The PDK used here is ASAP7 with modified .lib files: the timing, capacitance and power values were changed, while the .lef, .gds and wire RC files are unchanged. All results below are for the modified .lib, and differ from what the original PDK gives.

<file path="src/rtl/snn_pkg.sv">
// Shared widths and helpers for the 8-bit SNN tile (synaptic front end and QIF neuron).
package snn_pkg;

    localparam int I_WIDTH       = 8;
    localparam int W_WIDTH       = 8;
    localparam int N_SYN_DEFAULT = 4;
    localparam int SUM_WIDTH     = 10;
    localparam int NEXT_WIDTH    = 11;

    // Clamp a signed intermediate current into the unsigned bus range.
    function automatic logic [I_WIDTH-1:0] sat_u8(input logic signed [NEXT_WIDTH-1:0] x);
        if (x[NEXT_WIDTH-1])
            return '0;
        else if (x > 11'sd255)
            return '1;
        else
            return x[I_WIDTH-1:0];
    endfunction

endpackage

</file>
<file path="src/rtl/spike_edge_sync.sv">
// Three-flop synchroniser for one asynchronous spike line, emitting a one-cycle
// pulse on each synchronised rising edge.
module spike_edge_sync (
    input  logic clk,
    input  logic rst,
    input  logic spike_in,
    output logic pulse
);

    logic s1;
    logic s2;
    logic s3;

    always_ff @(posedge clk or posedge rst) begin
        if (rst) begin
            s1 <= 1'b0;
            s2 <= 1'b0;
            s3 <= 1'b0;
        end else begin
            s1 <= spike_in;
            s2 <= s1;
            s3 <= s2;
        end
    end

    assign pulse = s2 & ~s3;

endmodule

</file>
<file path="src/rtl/syn_current_gen.sv">
// Synaptic current accumulator: per-channel weighted spike injection plus a
// periodic exponential decay, saturated onto the unsigned I_syn bus.
module syn_current_gen
    import snn_pkg::*;
#(
    parameter int                        N_SYN       = N_SYN_DEFAULT,
    parameter int                        DECAY_SHIFT = 3,
    parameter int                        TICK_DIV    = 16,
    parameter logic signed [W_WIDTH-1:0] WEIGHT_INIT = 8'sd40
) (
    input  logic               clk,
    input  logic               rst,
    input  logic               ena,
    input  logic [N_SYN-1:0]   spike_in,
    input  logic               cfg_we,
    input  logic [1:0]         cfg_addr,
    input  logic [W_WIDTH-1:0] cfg_data,
    output logic [I_WIDTH-1:0] I_syn,
    output logic               tick
);

    localparam int               CNT_W       = (TICK_DIV > 1) ? $clog2(TICK_DIV) : 1;
    localparam logic [CNT_W-1:0] CNT_LAST    = CNT_W'(TICK_DIV - 1);
    localparam int               DECAY_FLOOR = 1 << DECAY_SHIFT;

    logic [N_SYN-1:0]               pulse;
    logic signed [W_WIDTH-1:0]      w [N_SYN];
    logic [CNT_W-1:0]               cnt;
    logic                           tick_now;
    logic [I_WIDTH-1:0]             dec;
    logic signed [SUM_WIDTH-1:0]    sum;
    logic signed [NEXT_WIDTH-1:0]   next_i;

    for (genvar i = 0; i < N_SYN; i++) begin : g_sync
        spike_edge_sync u_sync (
            .clk      (clk),
            .rst      (rst),
            .spike_in (spike_in[i]),
            .pulse    (pulse[i])
        );
    end

    // Addresses beyond the channel count match no register and are dropped.
    always_ff @(posedge clk or posedge rst) begin
        if (rst) begin
            for (int i = 0; i < N_SYN; i++) w[i] <= WEIGHT_INIT;
        end else if (cfg_we) begin
            for (int i = 0; i < N_SYN; i++) begin
                if (int'(cfg_addr) == i) w[i] <= cfg_data;
            end
        end
    end

    always_ff @(posedge clk or posedge rst) begin
        if (rst)
            cnt <= '0;
        else if (ena)
            cnt <= tick_now ? '0 : cnt + 1'b1;
    end

    assign tick_now = ena & (cnt == CNT_LAST);

    // Below the shift floor the proportional step would be zero, so step by one to reach 0.
    always_comb begin
        dec = I_syn;
        if (tick_now) begin
            if (int'(I_syn) >= DECAY_FLOOR)
                dec = I_syn - (I_syn >> DECAY_SHIFT);
            else if (I_syn != '0)
                dec = I_syn - 1'b1;
            else
                dec = '0;
        end
    end

    always_comb begin
        sum = '0;
        for (int i = 0; i < N_SYN; i++) begin
            if (pulse[i])
                sum = sum + $signed({{(SUM_WIDTH-W_WIDTH){w[i][W_WIDTH-1]}}, w[i]});
        end
    end

    assign next_i = $signed({{(NEXT_WIDTH-I_WIDTH){1'b0}}, dec})
                  + $signed({{(NEXT_WIDTH-SUM_WIDTH){sum[SUM_WIDTH-1]}}, sum});

    always_ff @(posedge clk or posedge rst) begin
        if (rst) begin
            I_syn <= '0;
            tick  <= 1'b0;
        end else if (ena) begin
            I_syn <= sat_u8(next_i);
            tick  <= tick_now;
        end
    end

endmodule

</file>
<file path="config.mk">
export PLATFORM = asap7
export DESIGN_NAME = syn_current_gen
export DESIGN_NICKNAME = d
export VERILOG_FILES = /design/src/rtl/snn_pkg.sv /design/src/rtl/spike_edge_sync.sv /design/src/rtl/syn_current_gen.sv
export SDC_FILE = /design/constraint.sdc
export NUM_CORES = 1
export LEC_CHECK = 0
export BC_NLDM_LIB_FILES = /design/modified/asap7sc7p5t_AO_RVT_FF_nldm_211120.lib /design/modified/asap7sc7p5t_INVBUF_RVT_FF_nldm_220122.lib /design/modified/asap7sc7p5t_OA_RVT_FF_nldm_211120.lib /design/modified/asap7sc7p5t_SIMPLE_RVT_FF_nldm_211120.lib /design/modified/asap7sc7p5t_SEQ_RVT_FF_nldm_220123.lib
export BUFFER_PORTS_ARGS = -buffer_cell BUFx2_ASAP7_75t_R
export CORE_ASPECT_RATIO = 0.5
export CORE_MARGIN = 3
export CORE_UTILIZATION = 35
export CORNER = BC
export DETAILED_ROUTE_END_ITERATION = 10
export PLACE_DENSITY = 0.63
export SLEW_MARGIN = 15
export SYNTH_ARGS = -nofsm -noshare
export SYNTH_HDL_FRONTEND = slang
export SYNTH_HIERARCHICAL = 1
export SYNTH_MINIMUM_KEEP_SIZE = 0
export SYNTH_SLANG_ARGS = --single-unit
</file>
<file path="constraint.sdc">
# times in ps, capacitances in fF
create_clock -name clk -period 1600 [get_ports clk]
set_input_delay 320 -clock clk [delete_from_list [all_inputs] [get_ports clk]]
set_output_delay 320 -clock clk [all_outputs]
set_load 0.5 [all_outputs]
</file>
<file path="asap7_excerpts/config.mk">
# Some lines of asap7/config.mk
# A value set with ?= is a default, which the design's own settings replace.
export DONT_USE_CELLS          = *x1p*_ASAP7* *xp*_ASAP7*
export DONT_USE_CELLS          += SDF* ICG*
export MIN_ROUTING_LAYER       ?= M2
export MIN_CLK_ROUTING_LAYER   ?= M4
export MAX_ROUTING_LAYER       ?= M7
</file>
<file path="asap7_excerpts/tech.lef">
# Some lines of asap7/lef/asap7_tech_1x_201209.lef
LAYER M1
  TYPE ROUTING ;
  DIRECTION VERTICAL ;
  PITCH 0.036 ;
  WIDTH 0.018 ;
END M1
LAYER M2
  TYPE ROUTING ;
  DIRECTION HORIZONTAL ;
  WIDTH 0.018 ;
  PITCH 0.045 0.036 ;
END M2
LAYER M3
  TYPE ROUTING ;
  DIRECTION VERTICAL ;
  PITCH 0.036 ;
  WIDTH 0.018 ;
END M3
LAYER M4
  TYPE ROUTING ;
  DIRECTION HORIZONTAL ;
  PITCH 0.048 ;
  WIDTH 0.024 ;
END M4
LAYER M5
  TYPE ROUTING ;
  DIRECTION VERTICAL ;
  PITCH 0.048 ;
  WIDTH 0.024 ;
END M5
LAYER M6
  TYPE ROUTING ;
  DIRECTION HORIZONTAL ;
  PITCH 0.064 ;
  WIDTH 0.032 ;
END M6
LAYER M7
  TYPE ROUTING ;
  DIRECTION VERTICAL ;
  PITCH 0.064 ;
  WIDTH 0.032 ;
  TYPE ROUTING ;
  DIRECTION VERTICAL ;
END M7
# Some lines of asap7/lef/asap7sc7p5t_28_R_1x_220121a.lef
SITE asap7sc7p5t
  CLASS CORE ;
  SIZE 0.054 BY 0.270 ;
END asap7sc7p5t
</file>
<file path="asap7_excerpts/setRC.tcl">
# Some lines of asap7/setRC.tcl
# Resistance in kohm and capacitance in fF, per um of wire. Final timing uses extracted values instead.
set_layer_rc -layer M2 -resistance 4.62311E-02 -capacitance 1.84542E-01
set_layer_rc -layer M3 -resistance 3.63251E-02 -capacitance 1.53955E-01
set_layer_rc -layer M4 -resistance 2.03083E-02 -capacitance 1.89434E-01
set_layer_rc -layer M5 -resistance 1.93005E-02 -capacitance 1.71593E-01
set_layer_rc -layer M6 -resistance 1.18619E-02 -capacitance 1.76146E-01
set_layer_rc -layer M7 -resistance 1.25311E-02 -capacitance 1.47030E-01
set_wire_rc -signal -resistance 3.23151E-02 -capacitance 1.73323E-01
set_wire_rc -clock -resistance 5.13971E-02 -capacitance 1.44549E-01
</file>
<file path="asap7_excerpts/modified/cells.lib">
/* Modified .lib (not the original ASAP7 values) */
/* Excerpt of the modified library that the flow read. Cells: for some kinds of gate, the type with
   the most total area after synthesis (run 1). It also covers part of the worst setup path after
   layout (run 1). Delay tables are given for some arcs of that path, cut to the rows and columns
   near its slews and loads. Of an arc's conditions, only those that set its delay on the path are
   kept. Further tables are examples, with their first few index points only. Units and nominal
   conditions, the same in each file, are given once. Everything else is left out. */
/* /design/modified/asap7sc7p5t_AO_RVT_FF_nldm_211120.lib (modified) */
library (asap7sc7p5t_AO_RVT_FF_nldm_211120) {
  delay_model : table_lookup;
  capacitive_load_unit (1,ff);
  leakage_power_unit : "1pW";
  time_unit : "1ps";
  voltage_unit : "1V";
  nom_voltage : 0.77;
  lu_table_template (delay_template_7x7_x1) {
    variable_1 : input_net_transition;
    variable_2 : total_output_net_capacitance;
  }
  cell (AO211x2_ASAP7_75t_R) {
    area : 0.23328;
    pin (Y) {
      direction : output;
      function : "(A1 * A2) + (B) + (C)";
      timing () {
        related_pin : "C";
        timing_sense : positive_unate;
        timing_type : combinational;
        when : "(A1 * !A2 * !B)";
        cell_rise (delay_template_7x7_x1) {
          index_1 ("5, 10");
          index_2 ("1.44, 2.88, 5.76");
          values ( \
            "22.2999, 25.8496, 31.9347", \
            "24.2774, 27.8151, 33.868" \
          );
        }
      }
    }
    pin (A1) {
      direction : input;
      capacitance : 1.11892;
    }
    pin (A2) {
      direction : input;
      capacitance : 1.06029;
    }
    pin (B) {
      direction : input;
      capacitance : 1.01224;
    }
    pin (C) {
      direction : input;
      capacitance : 1.05735;
    }
  }
  cell (AO21x1_ASAP7_75t_R) {
    area : 0.08748;
    leakage_power () {
      value : 58.2307;
    }
    pin (Y) {
      direction : output;
      function : "(A1 * A2) + (B)";
    }
    pin (A1) {
      direction : input;
      capacitance : 0.694409;
    }
    pin (A2) {
      direction : input;
      capacitance : 0.710274;
    }
    pin (B) {
      direction : input;
      capacitance : 0.710599;
    }
  }
}
/* /design/modified/asap7sc7p5t_INVBUF_RVT_FF_nldm_220122.lib (modified) */
library (asap7sc7p5t_INVBUF_RVT_FF_nldm_211120) {
  lu_table_template (delay_template_7x7_x1) {
    variable_1 : input_net_transition;
    variable_2 : total_output_net_capacitance;
  }
  cell (BUFx2_ASAP7_75t_R) {
    area : 0.0729;
    leakage_power () {
      value : 74.8016;
    }
    pin (Y) {
      direction : output;
      function : "A";
      timing () {
        related_pin : "A";
        timing_sense : positive_unate;
        timing_type : combinational;
        cell_rise (delay_template_7x7_x1) {
          index_1 ("5, 10");
          index_2 ("11.52, 23.04, 46.08");
          values ( \
            "25.9266, 40.5713, 69.7481", \
            "27.4023, 42.043, 71.2162" \
          );
        }
      }
    }
    pin (A) {
      direction : input;
      capacitance : 0.715532;
    }
  }
  cell (INVx1_ASAP7_75t_R) {
    area : 0.04374;
    leakage_power () {
      value : 39.7918;
    }
    pin (Y) {
      direction : output;
      function : "!A";
      timing () {
        related_pin : "A";
        timing_sense : negative_unate;
        timing_type : combinational;
        cell_fall (delay_template_7x7_x1) {
          index_1 ("5, 10, 20, 40, 80, 160");
          index_2 ("0.72, 1.44, 2.88, 5.76, 11.52");
          values ( \
            "5.06904, 6.88909, 10.5077, 17.7111, 32.0815", \
            "6.38326, 8.57165, 12.2793, 19.4126, 33.7562", \
            "8.03671, 10.973, 15.5076, 22.9491, 37.1902", \
            "10.0991, 14.058, 20.1898, 29.4299, 44.1795", \
            "12.5346, 17.847, 25.9427, 38.4771, 57.2778", \
            "15.1673, 22.2533, 33.1159, 49.5112, 74.9935" \
          );
        }
      }
    }
    pin (A) {
      direction : input;
      capacitance : 0.724739;
    }
  }
}
/* /design/modified/asap7sc7p5t_OA_RVT_FF_nldm_211120.lib (modified) */
library (asap7sc7p5t_OA_RVT_FF_nldm_211120) {
  lu_table_template (delay_template_7x7_x1) {
    variable_1 : input_net_transition;
    variable_2 : total_output_net_capacitance;
  }
  power_lut_template (power_template_7x7_x1) {
    variable_1 : input_transition_time;
    variable_2 : total_output_net_capacitance;
  }
  cell (OA21x2_ASAP7_75t_R) {
    area : 0.10206;
    leakage_power () {
      value : 134.968;
    }
    pin (Y) {
      direction : output;
      function : "(A1 * B) + (A2 * B)";
      internal_power () {
        related_pin : "B";
        when : "(!A1 * A2)";
        rise_power (power_template_7x7_x1) {
          index_1 ("5, 10");
          index_2 ("1.44, 2.88, 5.76");
          values ( \
            "0.185724, 0.194319, 0.203897", \
            "0.180677, 0.188702, 0.198789" \
          );
        }
      }
    }
    pin (A1) {
      direction : input;
      capacitance : 0.834782;
    }
    pin (A2) {
      direction : input;
      capacitance : 0.875462;
    }
    pin (B) {
      direction : input;
      capacitance : 0.859033;
    }
  }
  cell (OA22x2_ASAP7_75t_R) {
    area : 0.1458;
    pin (Y) {
      direction : output;
      function : "(A1 * B1) + (A1 * B2) + (A2 * B1) + (A2 * B2)";
      timing () {
        related_pin : "A1";
        timing_sense : positive_unate;
        timing_type : combinational;
        when : "(!A2 * B1 * !B2)";
        cell_rise (delay_template_7x7_x1) {
          index_1 ("40, 80");
          index_2 ("1.44, 2.88");
          values ( \
            "37.3059, 41.0859", \
            "45.7855, 49.6647" \
          );
        }
      }
    }
    pin (A1) {
      direction : input;
      capacitance : 0.824599;
    }
    pin (A2) {
      direction : input;
      capacitance : 0.876948;
    }
    pin (B1) {
      direction : input;
      capacitance : 0.760324;
    }
    pin (B2) {
      direction : input;
      capacitance : 0.834578;
    }
  }
}
/* /design/modified/asap7sc7p5t_SIMPLE_RVT_FF_nldm_211120.lib (modified) */
library (asap7sc7p5t_SIMPLE_RVT_FF_nldm_250407) {
  lu_table_template (delay_template_7x7) {
    variable_1 : input_net_transition;
    variable_2 : total_output_net_capacitance;
  }
  power_lut_template (power_template_7x7) {
    variable_1 : input_transition_time;
    variable_2 : total_output_net_capacitance;
  }
  cell (AND2x2_ASAP7_75t_R) {
    area : 0.08748;
    cell_leakage_power : 87.7339;
    leakage_power () {
      value : 87.7339;
    }
    pin (Y) {
      direction : output;
      function : "(A * B)";
    }
    pin (A) {
      direction : input;
      capacitance : 0.542906;
    }
    pin (B) {
      direction : input;
      capacitance : 0.553931;
    }
  }
  cell (AND3x1_ASAP7_75t_R) {
    area : 0.08748;
    pin (Y) {
      direction : output;
      function : "(A * B * C)";
      timing () {
        related_pin : "A";
        timing_sense : positive_unate;
        timing_type : combinational;
        cell_rise (delay_template_7x7) {
          index_1 ("5, 10, 20");
          index_2 ("1.44, 2.88, 5.76");
          values ( \
            "32.8071, 40.6389, 54.7084", \
            "35.0314, 42.8511, 56.9425", \
            "39.515, 47.3593, 61.4427" \
          );
        }
      }
    }
    pin (A) {
      direction : input;
      capacitance : 0.627189;
    }
    pin (B) {
      direction : input;
      capacitance : 0.587949;
    }
    pin (C) {
      direction : input;
      capacitance : 0.6196;
    }
  }
  cell (FAx1_ASAP7_75t_R) {
    area : 0.20412;
    cell_leakage_power : 186.15;
    leakage_power () {
      value : 186.15;
    }
    pin (CON) {
      direction : output;
      function : "(!A * !B) + (!A * !CI) + (!B * !CI)";
    }
    pin (SN) {
      direction : output;
      function : "(A * B * !CI) + (A * !B * CI) + (!A * B * CI) + (!A * !B * !CI)";
    }
    pin (A) {
      direction : input;
      capacitance : 2.4928;
    }
    pin (B) {
      direction : input;
      capacitance : 2.73522;
    }
    pin (CI) {
      direction : input;
      capacitance : 2.01457;
    }
  }
  cell (MAJx2_ASAP7_75t_R) {
    area : 0.13122;
    pin (Y) {
      direction : output;
      function : "(A * B) + (A * C) + (B * C)";
      timing () {
        related_pin : "A";
        timing_sense : positive_unate;
        timing_type : combinational;
        when : "(!B * C)";
        cell_rise (delay_template_7x7) {
          index_1 ("10, 20");
          index_2 ("1.44, 2.88");
          values ( \
            "20.5674, 23.4904", \
            "23.8206, 26.735" \
          );
        }
      }
    }
    pin (A) {
      direction : input;
      capacitance : 0.805309;
    }
    pin (B) {
      direction : input;
      capacitance : 1.52585;
    }
    pin (C) {
      direction : input;
      capacitance : 1.31401;
    }
  }
  cell (NAND2x1_ASAP7_75t_R) {
    area : 0.08748;
    cell_leakage_power : 91.2785;
    leakage_power () {
      value : 91.2785;
    }
    pin (Y) {
      direction : output;
      function : "(!A) + (!B)";
      timing () {
        related_pin : "A";
        timing_sense : negative_unate;
        timing_type : combinational;
        cell_rise (delay_template_7x7) {
          index_1 ("5, 10, 20");
          index_2 ("0.72, 1.44");
          values ( \
            "10.159, 12.7819", \
            "12.3061, 14.9447", \
            "16.1055, 19.2451" \
          );
        }
      }
      internal_power () {
        related_pin : "B";
        rise_power (power_template_7x7) {
          index_1 ("5, 10, 20");
          index_2 ("0.72, 1.44, 2.88");
          values ( \
            "0.290071, 0.317141, 0.34191", \
            "0.264562, 0.288048, 0.315366", \
            "0.255544, 0.269594, 0.288444" \
          );
        }
      }
    }
    pin (A) {
      direction : input;
      capacitance : 1.30557;
    }
    pin (B) {
      direction : input;
      capacitance : 1.30747;
    }
  }
  cell (NOR2x1_ASAP7_75t_R) {
    area : 0.08748;
    cell_leakage_power : 57.7999;
    leakage_power () {
      value : 57.7999;
    }
    pin (Y) {
      direction : output;
      function : "(!A * !B)";
      timing () {
        related_pin : "A";
        timing_sense : negative_unate;
        timing_type : combinational;
        cell_rise (delay_template_7x7) {
          index_1 ("5, 10, 20");
          index_2 ("0.72, 1.44");
          values ( \
            "10.0907, 12.9001", \
            "11.9032, 14.8023", \
            "14.2383, 17.6948" \
          );
        }
      }
    }
    pin (A) {
      direction : input;
      capacitance : 1.3618;
    }
    pin (B) {
      direction : input;
      capacitance : 1.38024;
    }
  }
  cell (OR3x1_ASAP7_75t_R) {
    area : 0.08748;
    cell_leakage_power : 93.1926;
    leakage_power () {
      value : 93.1926;
    }
    pin (Y) {
      direction : output;
      function : "(A) + (B) + (C)";
    }
    pin (A) {
      direction : input;
      capacitance : 0.85634;
    }
    pin (B) {
      direction : input;
      capacitance : 0.803275;
    }
    pin (C) {
      direction : input;
      capacitance : 0.846611;
    }
  }
  cell (OR4x1_ASAP7_75t_R) {
    area : 0.10206;
    pin (Y) {
      direction : output;
      function : "(A) + (B) + (C) + (D)";
      timing () {
        related_pin : "B";
        timing_sense : positive_unate;
        timing_type : combinational;
        cell_fall (delay_template_7x7) {
          index_1 ("20, 40");
          index_2 ("2.88, 5.76");
          values ( \
            "48.5008, 59.6792", \
            "54.1869, 65.5166" \
          );
        }
      }
    }
    pin (A) {
      direction : input;
      capacitance : 0.860578;
    }
    pin (B) {
      direction : input;
      capacitance : 0.803875;
    }
    pin (C) {
      direction : input;
      capacitance : 0.802158;
    }
    pin (D) {
      direction : input;
      capacitance : 0.82588;
    }
  }
  cell (TIEHIx1_ASAP7_75t_R) {
    area : 0.04374;
    cell_leakage_power : 1.24538;
    leakage_power () {
      value : 1.24538;
    }
    pin (H) {
      direction : output;
      function : "1";
    }
  }
  cell (XNOR2x2_ASAP7_75t_R) {
    area : 0.16038;
    cell_leakage_power : 179.063;
    leakage_power () {
      value : 179.063;
    }
    pin (Y) {
      direction : output;
      function : "(A * B) + (!A * !B)";
      timing () {
        related_pin : "A";
        timing_sense : non_unate;
        timing_type : combinational;
        cell_rise (delay_template_7x7) {
          index_1 ("5, 10, 20");
          index_2 ("1.44, 2.88, 5.76");
          values ( \
            "21.7721, 24.1528, 28.4272", \
            "22.9852, 25.3717, 29.6417", \
            "25.1085, 27.4919, 31.773" \
          );
        }
      }
    }
    pin (A) {
      direction : input;
      capacitance : 1.47185;
    }
    pin (B) {
      direction : input;
      capacitance : 1.3795;
    }
  }
}
/* /design/modified/asap7sc7p5t_SEQ_RVT_FF_nldm_220123.lib (modified) */
library (asap7sc7p5t_SEQ_RVT_FF_nldm_220123) {
  lu_table_template (delay_template_7x7) {
    variable_1 : input_net_transition;
    variable_2 : total_output_net_capacitance;
  }
  power_lut_template (passive_power_template_7x1) {
    variable_1 : input_transition_time;
  }
  cell (DFFASRHQNx1_ASAP7_75t_R) {
    area : 0.37908;
    leakage_power () {
      value : 223.085;
    }
    pin (QN) {
      direction : output;
      function : "IQN";
      timing () {
        related_pin : "CLK";
        timing_sense : non_unate;
        timing_type : rising_edge;
        cell_rise (delay_template_7x7) {
          index_1 ("5, 10, 20");
          index_2 ("0.72, 1.44");
          values ( \
            "40.2689, 44.1186", \
            "41.9203, 45.7811", \
            "44.8718, 48.733" \
          );
        }
      }
    }
    pin (CLK) {
      direction : input;
      capacitance : 0.644035;
      internal_power () {
        when : "(!D * !RESETN * !SETN * !QN)";
        rise_power (passive_power_template_7x1) {
          index_1 ("5, 10");
          values ( \
            "0.23415, 0.230762" \
          );
        }
      }
    }
    pin (D) {
      direction : input;
      capacitance : 0.797989;
    }
    pin (RESETN) {
      direction : input;
      capacitance : 1.02772;
    }
    pin (SETN) {
      direction : input;
      capacitance : 1.49051;
    }
    ff (IQN,IQNN) {
      clear : "!SETN";
      clocked_on : "CLK";
      next_state : "!D";
      preset : "!RESETN";
    }
  }
}
</file>
# results with the modified .lib
Yosys cells after proc, flatten, opt, wreduce, memory -nomap -nowiden
Cells that the tools add are included.
{ "totals": {"regBits": 57, "in_bits": 18, "out_inout_bits": 9, "wordCells": 57} }
{ "op_classes": {"bitwise_logic": 9, "n_eq_ne": 4, "order_cmp": 2, "add_sub_neg": 7, "n_reduce_logical": 6, "mux": 10} }
{ "op_table": {"columns": ["op", "n"], "rows": [
  ["2-to-1 mux 10 bit", 4],
  ["2-to-1 mux 8 bit", 5],
  ["adder 10 x 8 -> 10 bit", 3],
  ["adder 9 x 10 -> 11 bit", 1],
  ["greater-than comparator 11 x 9 -> 1 bit, second input constant", 1],
  ["greater-or-equal comparator 8 x 4 -> 1 bit, second input constant", 1],
  ["AND reduction 2 bit", 4],
  ["nonzero test 8 bit", 1],
  ["subtractor 8 x 1 -> 8 bit, second input constant", 1],
  ["subtractor 8 x 5 -> 8 bit", 1],
  ["AND 1 bit", 5],
  ["adder 4 x 1 -> 4 bit, second input constant", 1],
  ["== test 2 bit, second input constant", 2],
  ["== test 4 bit, second input constant", 1],
  ["2-to-1 mux 4 bit", 1],
  ["NOT 1 bit", 4],
  ["== test 2 x 1 -> 1 bit, second input constant", 1],
  ["zero test 2 bit", 1]
]} }

Depth between registers and ports, before layout
Gate-level depths: netlist (run 1).
{ "logic_depth": {"depth_word": 13, "mapped_depth": 31, "ltp_nobuf": 27} }

By module
Netlist (run 1), hierarchy kept.
{ "modules_own_cells": {"columns": ["module", "seq_area_each_um2", "cells_per_inst", "area_per_inst_um2", "instances"], "rows": [
  ["syn_current_gen", 17.059, 518, 65.450, 1],
  ["spike_edge_sync", 1.137, 8, 1.502, 4]
]} }

Least setup slack after synthesis (run 1)
OpenSTA, ideal clock, no wires.
{ "synth_timing": {"path_type": "in2reg", "start": "in ena", "end": "reg I_syn[1]", "setup_time_ps": 16.4, "t_required_ps": 1583.6, "arrival_time_ps": 901.8, "path_stages": 22, "n_path_buf": 1, "path_slack_ps": 681.8, "path_cell_list": "INVx1 OR4x1 OR2x2 INVx1 OA21x2 INVx1 OR3x1 OA21x2 OR2x2 FAx1 INVx1 FAx1 FAx1 INVx1 MAJx2 AO211x2 AND3x1 OA31x2 AO21x1 AO221x2 BUFx6f OA22x2"} }
{ "synth_between": {"elab_chain_cells": 6} }
{ "synth_rtl": {"columns": ["item", "line", "source"], "rows": [
  ["from (decl)", "syn_current_gen.sv:13", "input logic ena,"],
  ["AND 1 bit", "syn_current_gen.sv:61", "assign tick_now = ena & (cnt == CNT_LAST);"],
  ["2-to-1 mux 8 bit", "syn_current_gen.sv:66", "if (tick_now) begin"],
  ["adder 9 x 10 -> 11 bit", "syn_current_gen.sv:85", "+ $signed({{(NEXT_WIDTH-SUM_WIDTH){sum[SUM_WIDTH-1]}}, sum});"],
  ["greater-than comparator 11 x 9 -> 1 bit", "snn_pkg.sv:14", "else if (x > 11'sd255)"],
  ["2-to-1 mux 8 bit", "snn_pkg.sv:14", null],
  ["2-to-1 mux 8 bit", "snn_pkg.sv:12", "if (x[NEXT_WIDTH-1])"],
  ["to (signal assigned)", "syn_current_gen.sv:92", "I_syn <= sat_u8(next_i);"],
  ["to (decl)", "syn_current_gen.sv:18", "output logic [I_WIDTH-1:0] I_syn,"]
]} }
Several ways; a longest one is shown, not always the timed one.
A chain may end at the register's enable or synchronous reset.

Final worst setup path (run 1)
Ends and elaborated chain as after synthesis.

The excerpt's cells in the synthesized netlist (run 1)
{ "synth_cells_by_type": {"columns": ["lib_cell", "n", "area_um2"], "rows": [
  ["DFFASRHQNx1", 57, 21.608],
  ["OA21x2", 49, 5.001],
  ["NAND2x1", 50, 4.374],
  ["FAx1", 19, 3.878],
  ["INVx1", 68, 2.974],
  ["XNOR2x2", 17, 2.726],
  ["AO21x1", 29, 2.537],
  ["NOR2x1", 25, 2.187],
  ["AND2x2", 22, 1.925],
  ["AND3x1", 21, 1.837],
  ["OR3x1", 21, 1.837],
  ["BUFx2", 19, 1.385],
  ["OA22x2", 9, 1.312],
  ["OR4x1", 11, 1.123],
  ["MAJx2", 8, 1.050],
  ["AO211x2", 4, 0.933],
  ["TIEHIx1", 5, 0.219],
  ["other types (31)", 116, 14.551],
  ["all cells", 550, 71.457]
]} }

Worst setup path after layout (run 1), arc by arc
Loads are pin plus wire capacitance. Wire resistance can move a delay away from a plain table lookup.
{ "layout_launch": {"path_type": "in2reg", "port_arrival_ps": 320.0} }
{ "layout_arcs": {"columns": ["lib_cell", "arc", "edges", "wire_delay_in_ps", "input_transition_ps", "fanout", "output_load_fF", "cell_delay_ps"], "rows": [
  ["BUFx2", "A -> Y", "rise -> rise", 0.1, 0.3, 15, 19.36, 32.1],
  ["INVx1", "A -> Y", "rise -> fall", 5.2, 64.3, 4, 4.19, 28.6],
  ["OR4x1", "B -> Y", "fall -> fall", 0.2, 38.8, 3, 3.35, 55.5],
  ["OR2x2", "B -> Y", "fall -> fall", 0.3, 34.2, 7, 7.27, 45.5],
  ["INVx1", "A -> Y", "fall -> rise", 0.5, 33.6, 5, 4.87, 27.5],
  ["OA21x2", "B -> Y", "rise -> rise", 0.5, 39.6, 2, 1.85, 32.6],
  ["INVx1", "A -> Y", "rise -> fall", 0.2, 15.3, 1, 0.88, 7.8],
  ["OR3x1", "B -> Y", "fall -> fall", 0.0, 9.0, 1, 0.99, 29.6],
  ["OA21x2", "B -> Y", "fall -> fall", 0.1, 14.4, 2, 2.61, 25.0],
  ["OR2x2", "B -> Y", "fall -> fall", 0.4, 17.5, 1, 2.04, 29.6],
  ["FAx1", "CI -> CON", "fall -> rise", 0.1, 13.7, 1, 0.79, 18.5],
  ["INVx1", "A -> Y", "rise -> fall", 0.1, 32.6, 1, 2.52, 17.0],
  ["FAx1", "A -> CON", "fall -> rise", 0.1, 21.8, 1, 2.52, 31.3],
  ["FAx1", "A -> CON", "rise -> fall", 0.1, 49.6, 2, 3.32, 34.1],
  ["INVx1", "A -> Y", "fall -> rise", 0.1, 49.8, 1, 0.86, 14.4],
  ["MAJx2", "A -> Y", "rise -> rise", 0.1, 17.2, 1, 1.22, 22.4],
  ["AO211x2", "C -> Y", "rise -> rise", 0.1, 9.6, 3, 2.04, 25.5],
  ["AND3x1", "A -> Y", "rise -> rise", 0.1, 15.9, 1, 1.64, 38.7],
  ["OA31x2", "A3 -> Y", "rise -> rise", 0.1, 26.3, 1, 0.84, 33.1],
  ["AO21x1", "A2 -> Y", "rise -> rise", 0.1, 12.4, 2, 1.50, 23.4],
  ["AO221x2", "A1 -> Y", "rise -> rise", 0.1, 17.7, 8, 8.08, 53.6],
  ["OA22x2", "A1 -> Y", "rise -> rise", 0.9, 43.5, 1, 0.88, 36.6]
]} }
{ "layout_path_end": {"arrival_time_ps": 992.4, "t_required_ps": 1631.8, "path_slack_ps": 639.4} }

# results with the modified .lib
==> impl_metrics.env, run 1 <==
export IMPL_status="complete, no violations"
export IMPL_dr_total_vias=4867
export IMPL_crit_family="compound AO/OA/AOI/OAI gates"
export IMPL_fin_skew_ps=5.008
export IMPL_dieArea_um2=422.0
export IMPL_grt_max_degree=46
export IMPL_grt_ovfl_total=0
export IMPL_cts_root_buf="BUFx4"
export IMPL_firstDrtPassIters=4
export IMPL_min_path_type="reg -> reg"
export IMPL_grt_pass1_wl_mm=2.156
export IMPL_critPathArrivalTime_ps=992
export IMPL_r2r_end="I_syn[1]"
export IMPL_grt_pass1_vias=4404
export IMPL_clk_path_buf_depth=2
export IMPL_htreeDepth=3
export IMPL_ios=27
export IMPL_peakVddDrop_v=0.001001
export IMPL_route_m3_wl_um=591
export IMPL_finalSetupTns_ps=0
export IMPL_cts_resized=0
export IMPL_slew_headroom_pct=23.44
export IMPL_vias_per_cell=7.054
export IMPL_total_power_mw=0.3076
export IMPL_yosysMostFrequentCell="INVx1"
export IMPL_route_m4_wl_um=84
export IMPL_syn_inst=550
export IMPL_drcViolationCount=0
export IMPL_worst_slew_pin_transition_ps=245.0
export IMPL_hold_start="g_sync[0].u_sync/s1"
export IMPL_worst_setup_path_start_kind="input pin"
export IMPL_fin_crit_sh_pct=60.04
export IMPL_ctsHoldBuffers=0
export IMPL_hold_end="g_sync[0].u_sync/s2"
export IMPL_area_growth_pct=9.202
export IMPL_crit_buf_inv=6
export IMPL_synth_top_area_cell="DFFASRHQNx1"
export IMPL_setup_violations=0
export IMPL_ant_nets=0
export IMPL_cap_violations=0
export IMPL_die_h_um=16.10
export IMPL_drt_total_wl_mm=1.328
export IMPL_cp_max_fo=15
export IMPL_powerDensity_nw_per_um2=3942
export IMPL_cts_tree="built"
export IMPL_ys_seq_area_share_pct=30.24
export IMPL_worstSkewPairLatency_ps=50
export IMPL_postCtsSetupBuffers=0
export IMPL_die_x_um=26.21
export IMPL_crit_path_frequent_cell="INVx1"
export IMPL_core_um2=195.8
export IMPL_ys_warn_count=36
export IMPL_max_stage_delay_ps=56
export IMPL_end_kind="flop"
export IMPL_ys_flop_type="DFFASRHQNx1"
export IMPL_drtIter0Drc=165
export IMPL_dp_hpwl_mm=1.042
export IMPL_cts_sinks=57
export IMPL_hold_viol=0
export IMPL_regToRegStartpoint="g_sync[0].u_sync/s2"
export IMPL_place_port_buffers=26
export IMPL_min_period_ps=960.6
export IMPL_grt_total_usage_pct=3.820
export IMPL_rows=36
export IMPL_yosysUniqueCellTypes=48
export IMPL_wire_per_inst_um=1.925
export IMPL_ys_top_cells_by_count="INVx1, DFFASRHQNx1, NAND2x1"
export IMPL_path_cells="BUFx2 -> INVx1 -> OR4x1 -> OR2x2 -> INVx1 -> OA21x2 -> INVx1 -> OR3x1 -> OA21x2 -> OR2x2 -> FAx1 -> INVx1 -> FAx1 -> FAx1 -> INVx1 -> MAJx2 -> AO211x2 -> AND3x1 -> OA31x2 -> AO21x1 -> AO221x2 -> OA22x2"
export IMPL_whs_path_depth=1
export IMPL_fmax_ghz=1.041
export IMPL_gp_congestion=0.5381
export IMPL_ys_ff_latch=57
export IMPL_worstPathRequired_ps=1632
export IMPL_worstRegToRegCells=26
export IMPL_synthesis_area_um2=71.46
export IMPL_synth_top_cell_area_share_pct=30.24
export IMPL_path_class="in -> reg"
export IMPL_leakage_nw=49.54
export IMPL_drive_gt1_share_pct=33.66
export IMPL_clkTransAtPathRegs_ps=22
export IMPL_antennaDiodeCount=0
export IMPL_slew_violations=0
export IMPL_avgSynthCellArea_um2=0.1299
export IMPL_synthTopCellsByArea="DFFASRHQNx1, OA21x2, NAND2x1, FAx1, INVx1"
export IMPL_rsz0062_at_grt="false"
export IMPL_fin_nets=650
export IMPL_synthArstFlopShare_pct=100.0
export IMPL_cts_inserted_buffers=9
export IMPL_start_util_pct=36.50
export IMPL_ff2ff_setup_slack_ps=640
export IMPL_critical_path_slowest_cell="OR4x1"
export IMPL_m2_length_um=599
[per-stage QoR]
step                      setup slack, ps  area, um2  utilization [%]  cells  hold WS [ps]
final                               639.4      78.03            39.86    690         35.20
after global routing                607.9      78.03            39.86    690         35.65
after CTS                           638.2      78.03            39.86    690         35.48
after detailed placement            595.3      75.31            38.46    674         35.50
after global placement              600.9      75.31            38.46    674         34.86
after floorplan                     681.8      73.73                -    602         34.61
[cells in the final DEF, fill, tap and decap left out, types with 5 or more instances in the layout]
cell,instances
DFFASRHQNx1,57
BUFx2,26
INVx1,67
TIEHIx1,57
NAND2x1,50
BUFx4,9
INVx4,6
OR4x1,11
MAJx2,8
AND4x1,9
OAI21x1,10
XOR2x2,6
AND3x1,21
AOI21x1,8
FAx1,19
OA22x2,9
OA211x2,9
OR3x1,21
OR2x2,18
XNOR2x2,17
AND2x2,22
NOR2x1,25
AND2x4,5
AO32x1,5
OA21x2,49
AO21x1,29
[metal layers]
layer	share of wire, %	global-route usage (%)	vias up
M1	-	-	1891
M6	0	0	0
M5	4.0	1.301	0
M2	45	9.415	2780
M7	0	0	-
M3	45	6.794	171
M4	6.3	1.153	25
[sequential cells by signal (all words and copies together) (netlist names)]
signal,flops
g_sync.u_sync/s3,4
w,32
g_sync.u_sync/s1,4
g_sync.u_sync/s2,4
cnt,4
tick,1
I_syn,8
[kinds of logic (layout without fill, tap and decap cells)]
logic type | Yosys count | after routing | synth area share [%]
compound gates | 143 | 143 | 23.71
xor+xnor | 23 | 23 | 5.162
fa+ha+maj | 27 | 27 | 6.897
buf+inv | 101 | 117 | 8.345
flops | 57 | 57 | 30.24
other cells | 5 | 57 | 0.3061
simple gates | 194 | 194 | 25.34
[layout make-up]
class | count | area [um2]
Multi-Input combinational cell | 387 | 43.67
Clock inverter | 4 | 0.8456
Tie cell | 57 | 2.493
Fill cell | 990 | 117.7
Sequential cell | 57 | 21.61
Timing Repair Buffer | 26 | 1.895
Tap cell | 72 | 2.100
Inverter | 75 | 3.543
Clock buffer | 12 | 1.881
[power breakdown]
group | switching, mW | total (mW) | internal (mW)
Sequential | 0.0198 | 0.0639 | 0.0440
Clock | 0.0300 | 0.0637 | 0.0338
Combinational | 0.103 | 0.180 | 0.0775
Total | 0.152 | 0.308 | 0.155
[worst max path at each step]
stage                    end                 from  slack, ps  cells past startpoint
floorplan           I_syn[1]                  ena        682                     22
global placement    I_syn[1]                  ena        601                     22
detailed placement  I_syn[2]                  ena        595                     22
CTS                 I_syn[4]  g_sync[0].u_sync/s2        638                     26
global route        I_syn[1]  g_sync[0].u_sync/s2        608                     26
finish              I_syn[1]                  ena        639                     22
Note: power is estimated with default switching activity, not from simulation.
==> inputs of run 2 (changes only) <==
- clock period: 1600 -> 960 ps (I/O delays scaled with it)
# results with the modified .lib
==> run 2 against run 1 <==
- via count grew 0.74%
- register-to-register slack lost 590 ps
- die area is the same
- clock skew shrank 2.0 ps
- critical endpoint is now I_syn[2]
- largest cell class unchanged
==> impl_metrics.env, run 2 (synthesized netlist as in run 1, its figures left out) <==
export IMPL_worst_slew_pin_transition_ps=213.0
export IMPL_cts_inserted_buffers=9
export IMPL_powerDensity_nw_per_um2=6242
export IMPL_ios=27
export IMPL_min_path_type="reg -> reg"
export IMPL_pwr_share_clk_pct=15.7
export IMPL_swShare_pct=51.47
export IMPL_hold_start="g_sync[1].u_sync/s1"
export IMPL_stdcell_count=694
export IMPL_path_class="reg -> reg"
export IMPL_end_kind="flop"
export IMPL_fin_area_um2=77.20
export IMPL_clkTransAtPathRegs_ps=18
export IMPL_slew_violations=0
export IMPL_drtIter0Drc=109
export IMPL_fillers=981
export IMPL_grt_pass1_wl_mm=2.173
export IMPL_die_h_um=16.10
export IMPL_critPathArrivalTime_ps=948
export IMPL_multi_input_area_um2=43.67
export IMPL_largest_reg_flops=32
export IMPL_fmax_ghz=1.094
export IMPL_final_common_cell="INVx1"
export IMPL_r2r_end="I_syn[2]"
export IMPL_worst_setup_path_start_kind="flop"
export IMPL_whs_path_depth=1
export IMPL_seqPwrFrac_pct=21.9
export IMPL_min_period_ps=913.8
export IMPL_drt_total_wl_mm=1.347
export IMPL_ctsHoldBuffers=0
export IMPL_clk_path_buf_depth=2
export IMPL_core_um2=195.8
export IMPL_power_switching_mw=0.2480
export IMPL_place_area_um2=75.66
export IMPL_firstDrtPassIters=4
export IMPL_gp_congestion=0.5448
export IMPL_place_port_buffers=26
export IMPL_p_comb_share_pct=62.4
export IMPL_worstPathRequired_ps=994
export IMPL_cts_sinks=57
export IMPL_setup_violations=0
export IMPL_drive_gt1_share_pct=34.08
export IMPL_regArea_um2=21.61
export IMPL_rows=36
export IMPL_regToRegStartpoint="w[25]"
export IMPL_vias_per_cell=7.065
export IMPL_leakage_nw=49.01
export IMPL_top_regs="w (32), I_syn (8)"
export IMPL_ff2ff_setup_slack_ps=46
export IMPL_cts_root_buf="BUFx4"
export IMPL_grt_max_degree=46
export IMPL_dp_cells=678
export IMPL_ant_nets=0
export IMPL_dp_hpwl_mm=1.066
export IMPL_rsz0062_at_grt="false"
export IMPL_holdWs_ps=33.77
export IMPL_final_cell_mix="INVx1, DFFASRHQNx1, TIEHIx1"
export IMPL_worstSkewPairLatency_ps=48
export IMPL_peakVddDrop_v=0.001420
export IMPL_postCtsSetupBuffers=0
export IMPL_hold_end="g_sync[1].u_sync/s2"
export IMPL_htreeDepth=3
export IMPL_grt_ovfl_total=0
export IMPL_grt_pass1_vias=4424
export IMPL_cts_resized=0
export IMPL_cap_violations=0
export IMPL_cts_tree="built"
export IMPL_worstRegToRegCells=24
export IMPL_dieArea_um2=422.0
export IMPL_antennaDiodeCount=0
export IMPL_fin_skew_ps=2.969
export IMPL_grt_total_usage_pct=3.861
export IMPL_slew_headroom_pct=33.44
export IMPL_status="complete, no violations"
export IMPL_hold_viol=0
export IMPL_p_int_mw=0.2338
export IMPL_regMostFlops="w"
export IMPL_dr_total_vias=4903
export IMPL_finalSetupTns_ps=0
export IMPL_drcViolationCount=0
export IMPL_fin_nets=654
export IMPL_area_growth_pct=8.039
export IMPL_cp_max_fo=9
export IMPL_fin_crit_sh_pct=95.19
export IMPL_wire_per_inst_um=1.941
export IMPL_start_util_pct=36.50
export IMPL_die_x_um=26.21
run 2: cell count changes in the layout (fill, tap and decap cells not counted), sizes merged:
cell	previous run	this run
INV	77	80
BUF	38	41
CKINVDC	2	0
run 2: power by group through the flow:
stage | Sequential (mW) | Clock [mW] | Combinational [mW]
2_1_floorplan | 0.101 | 0 | 0.282
3_3_place_gp | 0.107 | 0 | 0.298
3_5_place_dp | 0.107 | 0 | 0.301
4_1_cts | 0.106 | 0.0770 | 0.302
5_1_grt | 0.107 | 0.0800 | 0.316
6_report | 0.106 | 0.0755 | 0.301
run 2: area by class of cell:
class	instances	share of cell area, %
Clock buffer	11	1.435
Clock inverter	5	0.5666
Inverter	75	4.589
Multi-Input combinational cell	387	56.56
Sequential cell	57	27.99
Tap cell	72	2.720
Tie cell	57	3.229
Timing Repair Buffer	30	2.908
run 2: how the worst max path moves through the flow:
stage                             start        to  slack (ps)  cells after the start
CTS                               w[25]  I_syn[2]          45                     24
floorplan           g_sync[0].u_sync/s2  I_syn[1]          46                     30
global route                      w[25]  I_syn[2]          14                     24
detailed placement                w[25]  I_syn[2]          50                     24
finish                            w[25]  I_syn[2]          46                     24
global placement                  w[25]  I_syn[0]          59                     24
run 2: per-layer routing:
metal	up-vias	track usage, %	wire length (um)
M1	1899	-	-
M2	2769	9.419	578
M3	210	7.073	619
M4	25	1.107	100
M5	0	1.217	49
M6	0	0	0
M7	-	0	0
run 2: per-stage QoR:
step / power [mW] / utilization, % / setup slack (ps)
after global routing: 0.5029 / 39.43 / 13.72
final: 0.4819 / 39.43 / 46.20
after global placement: 0.4055 / 38.64 / 58.51
after floorplan: 0.3826 / - / 45.97
after CTS: 0.4846 / 39.43 / 45.45
after detailed placement: 0.4084 / 38.64 / 49.66
run 2: critical path, cell delays in order (launching register included):
cell and delay, ps:
DFFASRHQNx1 78, AO211x2 50, OAI21x1 20, AND2x2 38, XNOR2x2 22, AND2x2 27, XNOR2x2 32, FAx1 43
FAx1 48, XOR2x2 32, AND2x2 27, OR4x1 44, AND2x2 39, FAx1 43, AND2x2 43, OAI21x1 11
AO32x1 48, NAND2x1 18, INVx1 13, FAx1 40, OR2x2 36, AOI21x1 25, AO21x1 27, AO221x2 53
OA22x2 37
==> inputs of run 3 (changes only) <==
- CAP_MARGIN: default -> 20
- SYNTH_HIERARCHICAL: 1 -> default
- SYNTH_MINIMUM_KEEP_SIZE: 0 -> default
# results with the modified .lib
==> run 3 against run 2 <==
- cell count fell by 6.6%
- worst setup slack lost 8.1 ps
- power shrank 5.0%
- clock skew is 1.3 ps higher
- clock power grew 16%
- largest cell class unchanged
- hold slack got worse by 3.2 ps
- die area is 2.5% lower
- synthesized cell count shrank 10%
- highest routed layer unchanged
- utilization is 0.93 points higher
==> impl_metrics.env, run 3 <==
export IMPL_ios=27
export IMPL_drcViolationCount=0
export IMPL_peakVddDrop_v=0.001724
export IMPL_grt_max_degree=46
export IMPL_regToRegStartpoint="g_sync[0].u_sync.s3"
export IMPL_worstPathRequired_ps=998
export IMPL_total_power_mw=0.4579
export IMPL_place_port_buffers=26
export IMPL_worstRegToRegCells=25
export IMPL_dieArea_um2=411.6
export IMPL_powerDensity_nw_per_um2=6058
export IMPL_synth_top_cell_area_share_pct=31.35
export IMPL_crit_start="g_sync[0].u_sync.s3"
export IMPL_postCtsSetupBuffers=0
export IMPL_start_util_pct=36.81
export IMPL_critPathArrivalTime_ps=960
export IMPL_antennaDiodeCount=0
export IMPL_grt_ovfl_total=0
export IMPL_multi_input_area_um2=42.08
export IMPL_pre_cts_ws_ps=17.23
export IMPL_yosysMostFrequentCell="INVx1"
export IMPL_final_common_cell="INVx1"
export IMPL_grt_total_usage_pct=3.818
export IMPL_max_stage_delay_ps=67
export IMPL_dr_total_vias=4495
export IMPL_regArea_um2=21.61
export IMPL_min_path_type="reg -> reg"
export IMPL_m2_length_um=559
export IMPL_slew_violations=0
export IMPL_critical_path_slowest_cell="AO211x2"
export IMPL_cts_inserted_buffers=9
export IMPL_ys_top_cells_by_count="INVx1, DFFASRHQNx1, NAND2x1"
export IMPL_hold_viol=0
export IMPL_dp_hpwl_um=991.3
export IMPL_fin_area_um2=75.60
export IMPL_final_cell_mix="INVx1, DFFASRHQNx1, TIEHIx1"
export IMPL_cap_violations=0
export IMPL_fillers=907
export IMPL_die_h_um=15.92
export IMPL_regMostFlops="w"
export IMPL_ys_flop_type="DFFASRHQNx1"
export IMPL_worst_setup_path_start_kind="flop"
export IMPL_r2r_end="I_syn[2]"
export IMPL_worstSkewPairLatency_ps=49
export IMPL_htreeDepth=3
export IMPL_synthesis_area_um2=68.93
export IMPL_cts_resized=0
export IMPL_status="complete, no violations"
export IMPL_yosysUniqueCellTypes=52
export IMPL_ys_warn_count=1
export IMPL_vias_per_cell=6.937
export IMPL_drive_gt1_share_pct=35.47
export IMPL_ctsHoldBuffers=0
export IMPL_place_area_um2=73.57
export IMPL_fmax_ghz=1.085
export IMPL_end_kind="flop"
export IMPL_route_m4_wl_um=75
export IMPL_route_m3_wl_um=559
export IMPL_ys_ff_latch=57
export IMPL_top_layer_used="M5"
export IMPL_worst_slew_pin_transition_ps=186.9
export IMPL_syn_inst=494
export IMPL_cp_max_fo=11
export IMPL_largest_reg_flops=32
export IMPL_core_um2=187.3
export IMPL_clk_path_buf_depth=2
export IMPL_fin_skew_ps=4.251
export IMPL_cts_tree="built"
export IMPL_clkTransAtPathRegs_ps=22
export IMPL_fin_crit_sh_pct=96.03
export IMPL_fin_nets=614
export IMPL_min_period_ps=921.9
export IMPL_drt_total_wl_mm=1.260
export IMPL_top_regs="w (32), I_syn (8)"
export IMPL_cts_sinks=57
export IMPL_drtIter0Drc=127
export IMPL_slew_headroom_pct=41.59
export IMPL_ff2ff_setup_slack_ps=38
export IMPL_grt_pass1_wl_mm=2.059
export IMPL_area_growth_pct=9.666
export IMPL_setup_ws_ps=38.09
export IMPL_cts_root_buf="BUFx4"
export IMPL_path_class="reg -> reg"
export IMPL_grt_pass1_vias=4142
export IMPL_setup_violations=0
export IMPL_finalSetupTns_ps=0
export IMPL_crit_path_frequent_cell="FAx1"
export IMPL_rows=35
export IMPL_synthArstFlopShare_pct=100.0
export IMPL_synthTopCellsByArea="DFFASRHQNx1, FAx1, NAND2x1, OA21x2, INVx1"
export IMPL_ys_seq_area_share_pct=31.35
export IMPL_wire_per_inst_um=1.944
export IMPL_ant_nets=0
export IMPL_avgSynthCellArea_um2=0.1395
export IMPL_die_x_um=25.85
export IMPL_synth_top_area_cell="DFFASRHQNx1"
export IMPL_leakage_nw=47.52
export IMPL_firstDrtPassIters=3
export IMPL_gp_congestion=0.5452
export IMPL_rsz0062_at_grt="false"
export IMPL_critical_path_endpoint="I_syn[2]"
==> run 3: critical path: cells and delay by family, from the launching register on <==
family          cells  cell delay (ps)
compound gates      7              275
simple gates        8              268
fa+ha+maj           5              202
buf+inv             3               46
xor+xnor            2               55
flops               1               60
==> run 3: routing by layer <==
| metal | up-vias | track usage, % |
|---|---|---|
| M7 | - | 0 |
| M1 | 1714 | - |
| M5 | 0 | 1.531 |
| M4 | 37 | 0.9722 |
| M3 | 181 | 6.804 |
| M6 | 0 | 0 |
| M2 | 2563 | 9.328 |
==> run 3: area by class of cell <==
| cell class | instances | share of cell area, % |
|---|---|---|
| Clock inverter | 5 | 0.6557 |
| Tie cell | 57 | 3.298 |
| Multi-Input combinational cell | 350 | 55.66 |
| Tap cell | 70 | 2.700 |
| Timing Repair Buffer | 33 | 3.317 |
| Clock buffer | 11 | 1.794 |
| Sequential cell | 57 | 28.58 |
| Inverter | 65 | 3.992 |
==> run 3: cell families after synthesis <==
logic type,share of synthesized area [%]
compound gates,22.40
other cells,0.06345
simple gates,25.80
xor+xnor,4.886
fa+ha+maj,7.953
flops,31.35
buf+inv,7.551
==> run 3: how the worst min path moves through the flow <==
| stage | from | to | slack, ps | cells after the start |
|---|---|---|---|---|
| 3_5_place_dp | g_sync[2].u_sync.s1 | g_sync[2].u_sync.s2 | 35 | 1 |
| 3_3_place_gp | g_sync[3].u_sync.s1 | g_sync[3].u_sync.s2 | 35 | 1 |
| 4_1_cts | g_sync[3].u_sync.s1 | g_sync[3].u_sync.s2 | 32 | 1 |
| 5_1_grt | g_sync[3].u_sync.s1 | g_sync[3].u_sync.s2 | 30 | 1 |
| 6_report | g_sync[3].u_sync.s1 | g_sync[3].u_sync.s2 | 31 | 1 |
| 2_1_floorplan | g_sync[0].u_sync.s1 | g_sync[0].u_sync.s2 | 35 | 1 |
==> run 3: metrics by stage <==
stage / utilization (%) / hold slack, ps / std cells
finish: 40.37 / 30.60 / 648
global route: 40.37 / 30.39 / 648
CTS: 40.27 / 32.39 / 646
detailed placement: 39.28 / 35.07 / 630
global placement: 39.28 / 34.64 / 630
floorplan: - / 34.61 / 550
==> run 3: power breakdown <==
group / internal (mW) / total [mW] / switching (mW)
clock network: 0.0399 / 0.0878 / 0.0479
logic: 0.114 / 0.267 / 0.153
registers: 0.0738 / 0.103 / 0.0294
total: 0.228 / 0.458 / 0.230
